**src/rtl/datapath_pkg.sv**
```systemverilog
// Shared scoreboard datapath types.
// Holds the G functional-unit status table entry layout and its null-tag constant.
package datapath_pkg;

  localparam int unsigned FUST_G_NUM_SRC = 3;
  localparam int unsigned FUST_G_TAG_W   = 5;
  localparam int unsigned FUST_G_OP_W    = 32;

  // A tag of zero means the operand has no outstanding producer.
  localparam logic [FUST_G_TAG_W-1:0] FUST_G_NULL_TAG = '0;

  // One in-flight G operation.
  typedef struct packed {
    logic                                          valid;
    logic                                          spec;
    logic [FUST_G_OP_W-1:0]                        op;
    logic [FUST_G_NUM_SRC-1:0][FUST_G_TAG_W-1:0]   t;
  } fust_g_entry_t;

endpackage

```
**src/rtl/fust_g_pick.sv**
```systemverilog
// Lowest-index priority encoder.
// Ports: req (request vector) -> found (any bit set), idx (lowest set index, 0 if none).
module fust_g_pick #(
  parameter int unsigned N     = 4,
  parameter int unsigned IDX_W = $clog2(N)
) (
  input  logic [N-1:0]     req,
  output logic             found,
  output logic [IDX_W-1:0] idx
);

  // Scan from the top so the lowest set bit is the last one written.
  always_comb begin
    found = 1'b0;
    idx   = '0;
    for (int i = N - 1; i >= 0; i--) begin
      if (req[i]) begin
        found = 1'b1;
        idx   = IDX_W'(i);
      end
    end
  end

endmodule

```
**src/rtl/fust_g_table.sv**
```systemverilog
// Multi-entry status table for the G (GEMM) functional unit.
// Ports: CLK/RST (sync, active-high); alloc_* dispatch write port with alloc_ready/alloc_idx;
// wb_en/wb_tag result-bus wakeup; issue_* valid/ready issue port; flush/resolve speculation
// control; busy (per-entry valid) and count (number of valid entries).
module fust_g_table
  import datapath_pkg::*;
#(
  parameter int unsigned NUM_ENTRIES = 4,
  parameter int unsigned NUM_SRC     = FUST_G_NUM_SRC,
  parameter int unsigned TAG_W       = FUST_G_TAG_W,
  parameter int unsigned OP_W        = FUST_G_OP_W,
  localparam int unsigned IDX_W      = $clog2(NUM_ENTRIES)
) (
  input  logic                     CLK,
  input  logic                     RST,
  input  logic                     alloc_en,
  input  logic [OP_W-1:0]          alloc_op,
  input  logic                     alloc_spec,
  input  logic [NUM_SRC*TAG_W-1:0] alloc_t,
  output logic                     alloc_ready,
  output logic [IDX_W-1:0]         alloc_idx,
  input  logic                     wb_en,
  input  logic [TAG_W-1:0]         wb_tag,
  output logic                     issue_valid,
  input  logic                     issue_ready,
  output logic [OP_W-1:0]          issue_op,
  output logic [IDX_W-1:0]         issue_idx,
  input  logic                     flush,
  input  logic                     resolve,
  output logic [NUM_ENTRIES-1:0]   busy,
  output logic [IDX_W:0]           count
);

  localparam logic [TAG_W-1:0] NULL_TAG = TAG_W'(FUST_G_NULL_TAG);

  logic [NUM_ENTRIES-1:0] valid_q, valid_d;
  logic [NUM_ENTRIES-1:0] spec_q, spec_d;
  logic [OP_W-1:0]        op_q [NUM_ENTRIES];
  logic [OP_W-1:0]        op_d [NUM_ENTRIES];
  logic [TAG_W-1:0]       t_q  [NUM_ENTRIES][NUM_SRC];
  logic [TAG_W-1:0]       t_d  [NUM_ENTRIES][NUM_SRC];
  logic [IDX_W:0]         count_q, count_d;
  logic                   hold_q;
  logic [IDX_W-1:0]       hold_idx_q;

  logic [NUM_ENTRIES-1:0] ready_vec;
  logic                   pick_found;
  logic [IDX_W-1:0]       pick_idx;
  logic                   wb_live;
  logic                   alloc_fire;
  logic                   issue_fire;

  assign wb_live    = wb_en && (wb_tag != NULL_TAG);
  assign alloc_fire = alloc_en && alloc_ready;
  assign issue_fire = issue_valid && issue_ready;
  assign busy       = valid_q;
  assign count      = count_q;

  // Free-slot search uses registered state only; same-cycle issue does not free a slot.
  fust_g_pick #(.N(NUM_ENTRIES), .IDX_W(IDX_W)) u_alloc_pick (
    .req   (~valid_q),
    .found (alloc_ready),
    .idx   (alloc_idx)
  );

  // Ready: valid, no outstanding tags, and not being squashed this cycle.
  always_comb begin
    for (int i = 0; i < NUM_ENTRIES; i++) begin
      ready_vec[i] = valid_q[i] && !(flush && spec_q[i]);
      for (int j = 0; j < NUM_SRC; j++) begin
        if (t_q[i][j] != NULL_TAG) ready_vec[i] = 1'b0;
      end
    end
  end

  fust_g_pick #(.N(NUM_ENTRIES), .IDX_W(IDX_W)) u_issue_pick (
    .req   (ready_vec),
    .found (pick_found),
    .idx   (pick_idx)
  );

  // A stalled presentation is held even if a lower entry becomes ready meanwhile.
  always_comb begin
    issue_valid = pick_found;
    issue_idx   = pick_idx;
    if (hold_q && ready_vec[hold_idx_q]) begin
      issue_valid = 1'b1;
      issue_idx   = hold_idx_q;
    end
    issue_op = issue_valid ? op_q[issue_idx] : '0;
  end

  // Next-state for every entry: issue, flush, resolve, wakeup, then allocation.
  always_comb begin
    count_d = '0;
    for (int i = 0; i < NUM_ENTRIES; i++) begin
      valid_d[i] = valid_q[i];
      spec_d[i]  = spec_q[i];
      op_d[i]    = op_q[i];
      for (int j = 0; j < NUM_SRC; j++) begin
        t_d[i][j] = (valid_q[i] && wb_live && (t_q[i][j] == wb_tag)) ? NULL_TAG : t_q[i][j];
      end
      if (issue_fire && (issue_idx == IDX_W'(i))) valid_d[i] = 1'b0;
      if (flush && spec_q[i])                     valid_d[i] = 1'b0;
      if (resolve && !flush && valid_q[i])        spec_d[i]  = 1'b0;
      if (alloc_fire && (alloc_idx == IDX_W'(i))) begin
        valid_d[i] = !(flush && alloc_spec);
        spec_d[i]  = alloc_spec;
        op_d[i]    = alloc_op;
        for (int j = 0; j < NUM_SRC; j++) begin
          t_d[i][j] = (wb_live && (alloc_t[j*TAG_W +: TAG_W] == wb_tag))
                      ? NULL_TAG : alloc_t[j*TAG_W +: TAG_W];
        end
      end
      count_d = count_d + (IDX_W+1)'(valid_d[i]);
    end
  end

  // State register.
  always_ff @(posedge CLK) begin
    if (RST) begin
      valid_q    <= '0;
      spec_q     <= '0;
      count_q    <= '0;
      hold_q     <= 1'b0;
      hold_idx_q <= '0;
      for (int i = 0; i < NUM_ENTRIES; i++) begin
        op_q[i] <= '0;
        for (int j = 0; j < NUM_SRC; j++) t_q[i][j] <= NULL_TAG;
      end
    end else begin
      valid_q    <= valid_d;
      spec_q     <= spec_d;
      count_q    <= count_d;
      hold_q     <= issue_valid && !issue_ready;
      hold_idx_q <= issue_idx;
      for (int i = 0; i < NUM_ENTRIES; i++) begin
        op_q[i] <= op_d[i];
        for (int j = 0; j < NUM_SRC; j++) t_q[i][j] <= t_d[i][j];
      end
    end
  end

endmodule
```
**config.mk**
```make
export PLATFORM = ihp-sg13g2
export DESIGN_NAME = fust_g_table
export DESIGN_NICKNAME = d
export VERILOG_FILES = /design/src/rtl/datapath_pkg.sv /design/src/rtl/fust_g_pick.sv /design/src/rtl/fust_g_table.sv
export SDC_FILE = /design/constraint.sdc
export NUM_CORES = 1
export LEC_CHECK = 0
export BUFFER_PORTS_ARGS = -buffer_cell sg13g2_buf_2
export CORE_MARGIN = 20
export CORE_UTILIZATION = 55
export DETAILED_ROUTE_END_ITERATION = 8
export PLACE_DENSITY_LB_ADDON = 0.25
export SYNTH_ARGS = -nofsm -noshare
export SYNTH_HDL_FRONTEND = slang
export SYNTH_SLANG_ARGS = --single-unit
export TNS_END_PERCENT = 30
```
**constraint.sdc**
```tcl
create_clock -name CLK -period 2.15 [get_ports CLK]
set_input_delay 0.1075 -clock CLK [delete_from_list [all_inputs] [get_ports CLK]]
set_output_delay 0.1075 -clock CLK [all_outputs]
set_load 0.005 [all_outputs]
```
# == After elaboration in Yosys (flattened, before gate mapping) ==
# Memories as Yosys holds them, arrays and structs flattened.
# Index checks and enable logic that the tools add are counted.
# word_totals
memories,2
ram_bits,188
wordCells,227
output_inout_bits,45
reg_bits,14
# op_classes
muxes,95
reduce_logical,76
n_bitwise,17
order_cmp,1
n_addsub,3
n_eq_ne,25
# mem_list
name,words,width,read_ports,rd_ports_with_merged_regs,write_ports,line,text
op_q,4,32,1,0,4,fust_g_table.sv:38,logic [OP_W-1:0] op_q [NUM_ENTRIES];
t_q,4,15,4,0,4,fust_g_table.sv:40,logic [TAG_W-1:0] t_q [NUM_ENTRIES][NUM_SRC];
# op_table
op,count
32-bit 2-to-1 mux,9
5-bit 2-to-1 mux,27
5-bit == test,15
5-bit nonzero test,13
15-bit 2-to-1 mux,4
1-bit logical AND,46
1-bit 2-to-1 mux,45
2-bit 2-to-1 mux,9
1-bit OR,16
2-bit == test (second input constant),4
2-bit AND reduction,4
2-bit nonzero test,4
1-bit logical NOT,7
2-bit by 1-bit == test with 1-bit output (second input constant),2
2-bit logical NOT,2
1-bit inequality test (second input constant),4
4-bit NOT,1
2-bit by 1-bit adder with 3-bit output,1
3-bit by 1-bit adder with 3-bit output,1
2-bit by 3-bit < comparator with 1-bit output (second input constant),1
1-bit by 1-bit adder with 2-bit output,1
1-bit binary-select mux with 2-bit select,1

# == Depth between registers and ports, before layout ==
# Gate-level depths: netlist of the first run.
# logic_depth
depth_word,19
ltp_mapped,13

# == Modules after synthesis ==
# From an unflattened synthesis of the first run, not the netlist that was laid out.
# unflattened
hier_cells,1251
hier_area_um2,19929.3
# by_module_without_submodules
mod,area_each_um2,cells_each,seq_area_each_um2,instances
fust_g_table,19806.0,1239,9895.7,1
fust_g_pick,61.7,6,0.0,2

# == Worst setup path before layout of the first run ==
# Ideal clock, no wire load.
# synth_path
path_kind,register to register
start,memory t_q[1][11] in the netlist's numbering
end,"register count_q[1], in the netlist count[1]"
period_less_slack_ps,1560
setup_slack_ps,590
path_stages_with_launch,13
setup_ps,120
path_buffers,3
t_arrival_ps,1440
path_cell_list,dfrbpq_1 nor4_2 and4_1 buf_2 nand3b_1 and2_1 o21ai_1 buf_8 a21o_2 buf_8 or2_1 or2_1 and4_1
# synth_rtl
element,line,text
"start, declared",fust_g_table.sv:40,
"end signal, assigned",fust_g_table.sv:134,count_q <= count_d;
"end, declared",fust_g_table.sv:42,"logic [IDX_W:0] count_q, count_d;"

==> results of run 1 <==
==> kinds of logic (layout without fill, tap and decap cells) <==
group	count (synthesis)	count (layout)	share of synthesized area, %
AO/OA/AOI/OAI	221	221	11.2
XOR/XNOR	78	78	5.86
buffers and inverters	159	353	6.18
flip-flops	202	202	51.2
multiplexers	33	33	6.41
other	1	202	0.0376
AND/OR/NAND/NOR	447	447	19.1
==> sequential cells by signal, summed over array words and instances, names as in the netlist <==
register and cells:
count 3, op_q 128, t_q 60, hold_idx_q 2
busy 4, hold_q 1, spec_q 4
==> cells in the final DEF, fill, tap and decap left out, types with 16 or more instances in the layout <==
cell,n
tiehi,202
inv_1,68
xnor2_1,44
xor2_1,34
nand2_1,280
buf_2,110
nor4_1,18
buf_1,104
dlygate4sd3_1,28
mux4_1,32
buf_16,31
dfrbpq_1,198
a22oi_1,69
nand3_1,16
a21oi_1,135
nor3_1,33
and2_1,50
==> repair_timing <==
item	in CTS	in global routing
endpoints found under the hold margin	68	2
pin swaps	5	10
resized for setup	7	16
endpoints found under the setup margin	32	28
setup buffers	5	13
hold buffers	26	2
==> power by group through the flow <==
stage | combinational [W] | clock, W | sequential [W]
after global placement | 0.000833 | 0 | 0.00539
after global routing | 0.00102 | 0.00336 | 0.00536
after floorplan | 0.000594 | 0 | 0.00536
after detailed placement | 0.000850 | 0 | 0.00539
final | 0.000935 | 0.00324 | 0.00535
after CTS | 0.000892 | 0.00324 | 0.00535
==> per-layer routing <==
layer	vias up	GRT usage, %	share of wire [%]
Metal5	-	0	0.017
Metal4	2	0.0426	3.5
Metal3	262	16.0	43
Metal2	4193	27.4	54
Metal1	4658	-	-
==> stage by stage <==
step                utilization [%]  std cells  setup slack (ns)  TNS (ns)  hold slack (ns)
floorplan                         -       1342             0.590         0            0.166
global placement               63.9       1456             0.222         0            0.280
detailed placement             63.9       1456             0.118         0            0.280
CTS                            69.6       1521           0.00367         0          0.00172
global route                   70.3       1536           -0.0604     -1.09         0.000198
finish                         70.3       1536           0.00937         0           0.0139
==> final cells by class <==
class	instances	area [um^2]	area share, %
tie cells	202	1470	6.14
multi-input cells	779	8260	34.6
repair buffers	251	2460	10.3
inverters	68	370	1.55
flip-flops and latches	202	9900	41.5
clock buffers	34	1430	6.00
==> worst max-delay path by stage <==
| stage | startpoint | endpoint | slack [ns] | cells past startpoint |
|---|---|---|---|---|
| 2_1_floorplan | t_q[1][11] | count[1] | 0.59 | 12 |
| 3_3_place_gp | t_q[3][8] | issue_op[24] | 0.22 | 10 |
| 3_5_place_dp | t_q[3][8] | issue_op[26] | 0.12 | 10 |
| 4_1_cts | t_q[3][12] | issue_op[3] | 0.004 | 11 |
| 5_1_grt | t_q[3][14] | issue_op[25] | -0.06 | 11 |
| 6_report | t_q[3][8] | issue_op[29] | 0.009 | 11 |
==> worst min-delay path: stages <==
cell     delay, ns
buf_2         0.08
nand2_1       0.04
a21oi_1       0.05
==> flow_summary.ini, run 1 <==
[synth]
yosysUniqueCellTypes = 34
yosys-top-cells-area = dfrbpq_1 (51%), nand2_1 (11%), a21oi_1 (6.3%), mux4_1 (6.3%), a22oi_1 (3.9%)
yosysMostFrequentCell = nand2_1
ys_warn_count = 1
synth_top_area_share_pct = 51.2
synth_top_cell_by_area = dfrbpq_1
synth_seq_cells = 202
syn_inst = 1141
syn_avg_cell_area_um2 = 16.9
synth_area_um2 = 19300
yosys-top-cells-count = nand2_1 (280), dfrbpq_1 (202), a21oi_1 (135)
synth_sequential_area_ratio_pct = 51.2
synthFlopType = dfrbpq_1

[floorplanning]
dieArea_um2 = 51700
start_util_pct = 56.9
num_rows = 48
core-area_um2 = 34000
ios = 105
taps = 0
die_w_um = 227
die_h_um = 227

[setup_path]
ff2ff_setup_slack_ns = 0.13
slowest_stage = and4_2
arrival_ns = 2.03
cpPeakStageDelay_ns = 0.25
crit_type = reg2out
reg2reg_depth = 7
r2r_start = busy[0]
cp-start-kind = flop
critPathTopFamily = simple AND/OR/NAND/NOR gates
path_buf_inv = 3
r2r_end = t_q[3][5]
endpoint_kind = output port
path_cells = nor4_2 -> and4_2 -> and2_2 -> o21ai_1 -> nor2b_1 -> or3_1 -> buf_8 -> buf_2 -> mux4_1 -> and2_1 -> buf_2
crit_required_ns = 2.04
cpMostUsedCell = buf_2
worst-path-max-fanout = 5

[job]
max_cap_violations = 0

[clocking]
clock-sinks = 202
cts_buffers = 31
clk_pin_slew_ns = 0.03
htreeDepth = 2
clock_tree.root_cell = buf_8
clockBufferDepth = 3
worstSkewPairLatency_ns = 0.30
cts_tree = built

[grt]
grt_overflow_total = 0
grt_max_degree = 9
grt_use_total_pct = 10.5
antenna_found_initial = 0
grt_pass1_vias = 9229
grt_pass1_wl_um = 64100

[sta]
final.setup_skew_ns = 0.0111
setup_violations = 0
fmax_mhz = 467
final.min_clock_period_ns = 2.14
maxSlewViolCount = 0
period_share_pct = 99.6
relSlewSlack_pct = 80.9
hold_viol = 0
rsz0062_at_grt = yes
tightest_slew_ns = 0.479
drv_fanout = 0

[hold_path]
hold_start = alloc_op[19]
hold_path.class = in2reg
min_path_cells = 3
holdPathEnd = op_q[1][19]

[finish]
diodes = 0
synthToLayoutAreaGrowth_pct = 23.7
fillerInstances = 1601
nets = 1595
drive_gt1_share_pct = 11.0
design_area_um2 = 23900

[place]
place_area_um2 = 21700
hpwl_um = 31600
port_buffers = 104
routabilityCongestion = 0.514

[routing]
drc_errors = 0
drt-total-wl_um = 41700
wl_metal4_um = 1440
route.metal3.wl_um = 17900
ant_nets = 0
metal2_length_um = 22300
wl_per_cell_um = 27.1
vias_per_cell = 5.93
vias = 9115
drt_iter0_drc = 399
drt_pass1_iterations = 5

[pwr]
p_sw_w = 0.00171
p_leak_nw = 766
p_clk_share_pct = 34.0
power.density_nw_per_um2 = 399
finalPower_w = 0.00953
ir_drop_v = 0.00942
p_sw_share_pct = 18.0
p_int_w = 0.00781
combPwrFrac_pct = 9.8
seqPwrFrac_pct = 56.2

[run_status]
status = complete, no violations
Power figures use the tool's default switching activity.
==> inputs of run 2 (changes only) <==
ABC_AREA = 1   (was unset)
==> run 2 against run 1 <==
  * Count of clock-buffer cells in the layout unchanged
  * Sequential power shrank 1%
  * Via count down 0.67%
  * Cell area shrank 3.6%
  * Largest power group unchanged
  * Synthesized cell count grew 3.1%
  * Worst setup slack gained 0.026 ns
  * Clock skew is essentially flat
  * Worst hold slack improved by 0.039 ns
  * First-iteration DRC count is 4.3% higher
  * Highest routed layer is now Metal4
  * Sequential cell count stayed put
  * Non-clock buffer count shrank 11
==> flow_summary.ini, run 2 <==
[run_status]
status = complete, no violations

[floorplanning]
num_rows = 47
taps = 0
core-area_um2 = 32300
die_h_um = 222
dieArea_um2 = 49400
ios = 105
die_w_um = 222
start_util_pct = 56.6

[sta]
final.min_clock_period_ns = 2.11
maxSlewViolCount = 0
hold-worst-slack_ns = 0.0525
hold_viol = 0
final.setup_skew_ns = 0.0111
period_share_pct = 98.3
fmax_mhz = 473
tightest_slew_ns = 0.547
setup_violations = 0
drv_fanout = 0
rsz0062_at_grt = yes
relSlewSlack_pct = 78.2

[hold_path]
hold_path.class = in2reg

[synth]
synth_sequential_area_ratio_pct = 54.1
yosysMostFrequentCell = nand2_1
yosysUniqueCellTypes = 28
syn_avg_cell_area_um2 = 15.6
yosys-top-cells-area = dfrbpq_1 (54%), o21ai_1 (9.6%), nand2_1 (9.4%), a22oi_1 (3.8%), inv_1 (3.7%)
synth_area_um2 = 18300
synth_top_cell_by_area = dfrbpq_1
synth_top_area_share_pct = 54.1
yosys-top-cells-count = nand2_1 (237), dfrbpq_1 (202), o21ai_1 (193)
ys_warn_count = 1
syn_inst = 1176
synth_seq_cells = 202
synthFlopType = dfrbpq_1

[finish]
synthToLayoutAreaGrowth_pct = 25.9
final_cell_mix = nand2_1 (228), tiehi (202), o21ai_1 (193), dfrbpq_1 (180), inv_1 (123)
drive_gt1_share_pct = 15.1
nets = 1640
largest_register_ffs = 128
final_common_cell = nand2_1
reg_top3 = op_q: 128 flops, t_q: 60 flops
top_register = op_q
diodes = 0
utilization_pct = 71.3

[clocking]
clk_pin_slew_ns = 0.03
clockBufferDepth = 3
cts_tree = built
cts_buffers = 31
clock_tree.root_cell = buf_8
htreeDepth = 2
worstSkewPairLatency_ns = 0.30
clock-sinks = 202

[place]
hpwl_um = 30300
routabilityCongestion = 0.513
port_buffers = 104

[setup_path]
cp-start-kind = flop
crit_required_ns = 2.04
crit_type = reg2out
arrival_ns = 2.01
endpoint_kind = output port
worst-path-max-fanout = 4

[routing]
ant_nets = 0
vias_per_cell = 5.73
vias = 9054
drt_iter0_drc = 416
drc_errors = 0
wl_per_cell_um = 25.1
drt-total-wl_um = 39700
drt_pass1_iterations = 4

[pwr]
p_sw_w = 0.00150
p_clk_share_pct = 35.5
power.density_nw_per_um2 = 393
p_sw_share_pct = 16.6
ir_drop_v = 0.00674
combPwrFrac_pct = 6.2
p_int_w = 0.00755
seqPwrFrac_pct = 58.3
p_leak_nw = 715

[grt]
grt_max_degree = 9
grt_pass1_vias = 8875
grt_overflow_total = 0
grt_use_total_pct = 10.4
grt_pass1_wl_um = 60200
antenna_found_initial = 0

[job]
max_cap_violations = 0
==> run 2: cell type report <==
class | count | area [um^2]
clock buffer | 34 | 1430
fill | 1526 | 9290
inverter | 125 | 684
multi-input combinational | 778 | 7300
sequential | 202 | 9940
tie | 202 | 1470
timing repair buffer | 240 | 2210
==> run 2: worst paths after layout <==
| check | depth (start not counted) | to | from | slack, ns |
|---|---|---|---|---|
| setup / recovery | 16 | issue_op[9] | t_q[3][9] | 0.04 |
| hold / removal | 3 | op_q[0][8] | alloc_op[8] | 0.05 |
| setup reg to reg | 21 | count[0] | t_q[3][9] | 0.14 |
| hold reg to reg | 2 | op_q[0][15] | op_q[0][15] | 0.29 |
==> run 2: what timing repair did <==
item                                   CTS  global route
pin swaps                                3            48
endpoints found under the hold margin    1             0
hold buffers                             1             0
setup buffers                           13            30
gates resized for setup                  7            79
setup endpoints to repair               32            39
==> run 2: through the flow <==
step | power, W | std cells | setup WS, ns | area, um^2 | setup TNS, ns
2_1_floorplan | 0.00563 | 1377 | 0.647 | 19700 | 0
3_3_place_gp | 0.00582 | 1505 | 0.187 | 20900 | 0
3_5_place_dp | 0.00583 | 1505 | 0.169 | 20900 | 0
4_1_cts | 0.00901 | 1553 | -0.00400 | 22500 | -0.00400
5_1_grt | 0.00927 | 1581 | -0.170 | 23000 | -3.07
6_report | 0.00905 | 1581 | 0.0359 | 23000 | 0
==> run 2: power groups by stage <==
stage	sequential, W	combinational [W]	clock, W
5_1_grt	0.00529	0.000622	0.00336
4_1_cts	0.00527	0.000525	0.00322
3_5_place_dp	0.00532	0.000518	0
6_report	0.00528	0.000561	0.00321
3_3_place_gp	0.00531	0.000508	0
2_1_floorplan	0.00530	0.000331	0
==> run 2: worst max-delay path, stage by stage, from the launching register on <==
cell	delay [ns]
dfrbpq_1	0.20
nor2_1	0.09
nand2_2	0.09
nor3_2	0.09
nand3_1	0.12
nand3_1	0.06
nand3_1	0.12
buf_1	0.11
a21oi_2	0.10
inv_2	0.07
nor2_2	0.10
buf_2	0.12
buf_1	0.08
buf_1	0.07
a22oi_1	0.09
a21oi_1	0.09
buf_2	0.09
==> run 2: per-layer routing <==
layer   vias to the layer above  wire (um)  global-route usage [%]
Metal4                        0       2100                   0.305
Metal5                        -          0                       0
Metal3                      304      17300                    16.6
Metal1                     4638          -                       -
Metal2                     4112      20300                    25.7
==> run 2: logic make-up after synthesis <==
family	share of synthesized area, %
AO/OA/AOI/OAI	15.7
buffers and inverters	6.62
XOR/XNOR	5.95
AND/OR/NAND/NOR	17.5
flip-flops	54.1
other	0.0397
==> inputs of run 3 (changes only) <==
CTS_BUF_LIST = sg13g2_buf_4 sg13g2_buf_8   (was unset)
SYNTH_HIERARCHICAL = 1   (was unset)
==> run 3 against run 2 <==
  * Largest power group unchanged
  * Sequential share of layout area increased by 0.81 points
  * Global-route usage increased by 0.19 points
  * Wire length increased by 3.3%
  * Sequential power about the same
  * Highest routed layer unchanged
  * Synthesized area increased by 1.4%
  * Clock power decreased by 35%
  * Synthesized cell count increased by 2.7%
  * Via count increased by 0.63%
==> flow_summary.ini, run 3 <==
[clocking]
clock_tree.root_cell = buf_8
clk_pin_slew_ns = 0.03
clockBufferDepth = 3
clock-sinks = 202
cts_tree = built
htreeDepth = 2
worstSkewPairLatency_ns = 0.28
cts_buffers = 31

[pwr]
combPwrFrac_pct = 6.9
ir_drop_v = 0.0104
p_clk_share_pct = 26.6
p_sw_w = 0.00136
p_leak_nw = 734
p_sw_share_pct = 17.2
p_int_w = 0.00654
power.density_nw_per_um2 = 350
seqPwrFrac_pct = 66.6

[floorplanning]
num_rows = 47
dieArea_um2 = 50000
die_w_um = 224
die_h_um = 224
taps = 0
ios = 105
start_util_pct = 56.9
core-area_um2 = 32600

[sta]
period_share_pct = 99.0
fmax_mhz = 470
rsz0062_at_grt = yes
final.setup_skew_ns = 0.0137
relSlewSlack_pct = 87.7
drv_fanout = 0
maxSlewViolCount = 0
tightest_slew_ns = 0.309
tns_ns = 0
final.min_clock_period_ns = 2.13
setup_ws_ns = 0.0209
hold_viol = 0
setup_violations = 0

[grt]
busiest_layer = Metal2
grt_use_total_pct = 10.6
grt_pass1_vias = 9173
antenna_found_initial = 0
grt_util_metal4_pct = 0.279
grt_use_metal2_pct = 25.9
grt_max_degree = 9
grt_overflow_total = 0
grt.metal3_usage_pct = 17.2
grt_pass1_wl_um = 62900

[synth]
synth_seq_cells = 202
yosys-top-cells-count = nand2_1 (243), dfrbpq_1 (202), o21ai_1 (194)
synth_top_cell_by_area = dfrbpq_1
synthFlopType = dfrbpq_1
ys_warn_count = 5
synth_sequential_area_ratio_pct = 53.4
syn_inst = 1208
synth_top_area_share_pct = 53.4
yosysUniqueCellTypes = 29
synth_area_um2 = 18500
syn_avg_cell_area_um2 = 15.4
yosys-top-cells-area = dfrbpq_1 (53%), nand2_1 (9.5%), o21ai_1 (9.5%), a22oi_1 (3.7%), inv_1 (3.7%)
yosysMostFrequentCell = nand2_1

[setup_path]
r2r_start = t_q[3][13]
arrival_ns = 2.02
crit_required_ns = 2.04
ff2ff_setup_slack_ns = 0.16
crit_type = reg2out
worst-path-max-fanout = 8
endpoint_kind = output port
reg2reg_depth = 18
r2r_end = count[0]
cp-start-kind = flop

[finish]
final_cell_mix = nand2_1 (238), tiehi (202), o21ai_1 (194), dfrbpq_1 (193), inv_1 (125)
top_register = op_q
fillerInstances = 1629
diodes = 0
utilization_pct = 69.2
largest_register_ffs = 128
reg_top3 = op_q: 128 flops, t_q: 60 flops
nets = 1659
drive_gt1_share_pct = 14.8
synthToLayoutAreaGrowth_pct = 21.6
final_common_cell = nand2_1

[routing]
drt-total-wl_um = 41100
wl_per_cell_um = 25.7
ant_nets = 0
drc_errors = 0
vias = 9111
vias_per_cell = 5.69
drt_pass1_iterations = 4
drt_iter0_drc = 437

[place]
routabilityCongestion = 0.524
hpwl_um = 31200
port_buffers = 104
pre_cts_slack_ns = 0.110

[hold_path]
holdPathEnd = op_q[2][2]
hold_start = alloc_op[2]
hold_path.class = in2reg
min_path_cells = 3

[run_status]
status = complete, no violations

[job]
max_cap_violations = 0
run 3: changes by cell type in the layout (fill, tap and decap cells not counted), sizes merged, moves of 3 or more:
cell	change
nor2	+21
buf	-18
nand2	+15
nand4	+9
a21o	-5
nor2b	-5
inv	+4
nor4	-3
run 3: power by group through the flow:
stage / combinational (W) / clock, W / sequential (W)
2_1_floorplan: 0.000320 / 0 / 0.00529
3_3_place_gp: 0.000497 / 0 / 0.00531
3_5_place_dp: 0.000507 / 0 / 0.00531
5_1_grt: 0.000600 / 0.00224 / 0.00526
4_1_cts: 0.000518 / 0.00210 / 0.00526
6_report: 0.000543 / 0.00210 / 0.00526
run 3: how the worst max path moves through the flow:
| stage | from | to | slack (ns) |
|---|---|---|---|
| global placement | t_q[2][11] | issue_op[8] | 0.14 |
| finish | t_q[3][13] | issue_op[31] | 0.02 |
| floorplan | t_q[2][11] | count[0] | 0.56 |
| CTS | t_q[2][4] | issue_op[16] | 0.001 |
| detailed placement | t_q[2][4] | issue_op[2] | 0.11 |
| global route | t_q[3][13] | issue_op[19] | -0.09 |
run 3: logic make-up after synthesis:
group | share of synthesized area [%]
XOR/XNOR | 5.87
AND/OR/NAND/NOR | 19.1
other | 0.0391
buffers and inverters | 6.49
AO/OA/AOI/OAI | 15.2
flip-flops | 53.4
run 3: layer usage:
layer   wire length [um]  share of wire [%]  vias up
Metal3             18500                 45      225
Metal4              1540                3.7        0
Metal2             21000                 51     4169
Metal5                 0                  0        -
Metal1                 -                  -     4717
run 3: worst max-delay path: stages, from the launching register on:
cell and delay [ns]:
dfrbpq_2 0.20, nor2_2 0.08, nand4_1 0.15, nor4_2 0.21, buf_1 0.13, nand2_2 0.06
a21oi_2 0.09, nand2b_1 0.10, nand2_2 0.10, nor2_2 0.12, buf_8 0.12, buf_8 0.08
a22oi_1 0.06, a21oi_1 0.11, buf_2 0.11
run 3: through the flow:
step	instances	hold WS [ns]	total power, W	cell area, um^2
after floorplan	1409	0.166	0.00561	20000
after CTS	1586	0.0562	0.00788	22300
after detailed placement	1545	0.253	0.00581	21300
final	1600	0.0718	0.00790	22600
after global routing	1600	0.0570	0.00810	22600
after global placement	1545	0.254	0.00580	21300
run 3: final cells by class:
| class | instances | area [um^2] | area share [%] |
|---|---|---|---|
| clock inverters | 1 | 18.1 | 0.0804 |
| flip-flops and latches | 202 | 9910 | 43.9 |
| repair buffers | 223 | 2100 | 9.31 |
| clock buffers | 33 | 778 | 3.45 |
| inverters | 128 | 706 | 3.13 |
| multi-input cells | 811 | 7580 | 33.6 |
| tie cells | 202 | 1470 | 6.50 |
run 3: repair_timing:
action,in CTS,in global routing
setup buffers,6,14
hold buffers,1,0
resized for setup,22,34
cloned,0,0
pin swaps,6,28
hold endpoints to repair,1,0
setup endpoints to repair,32,37
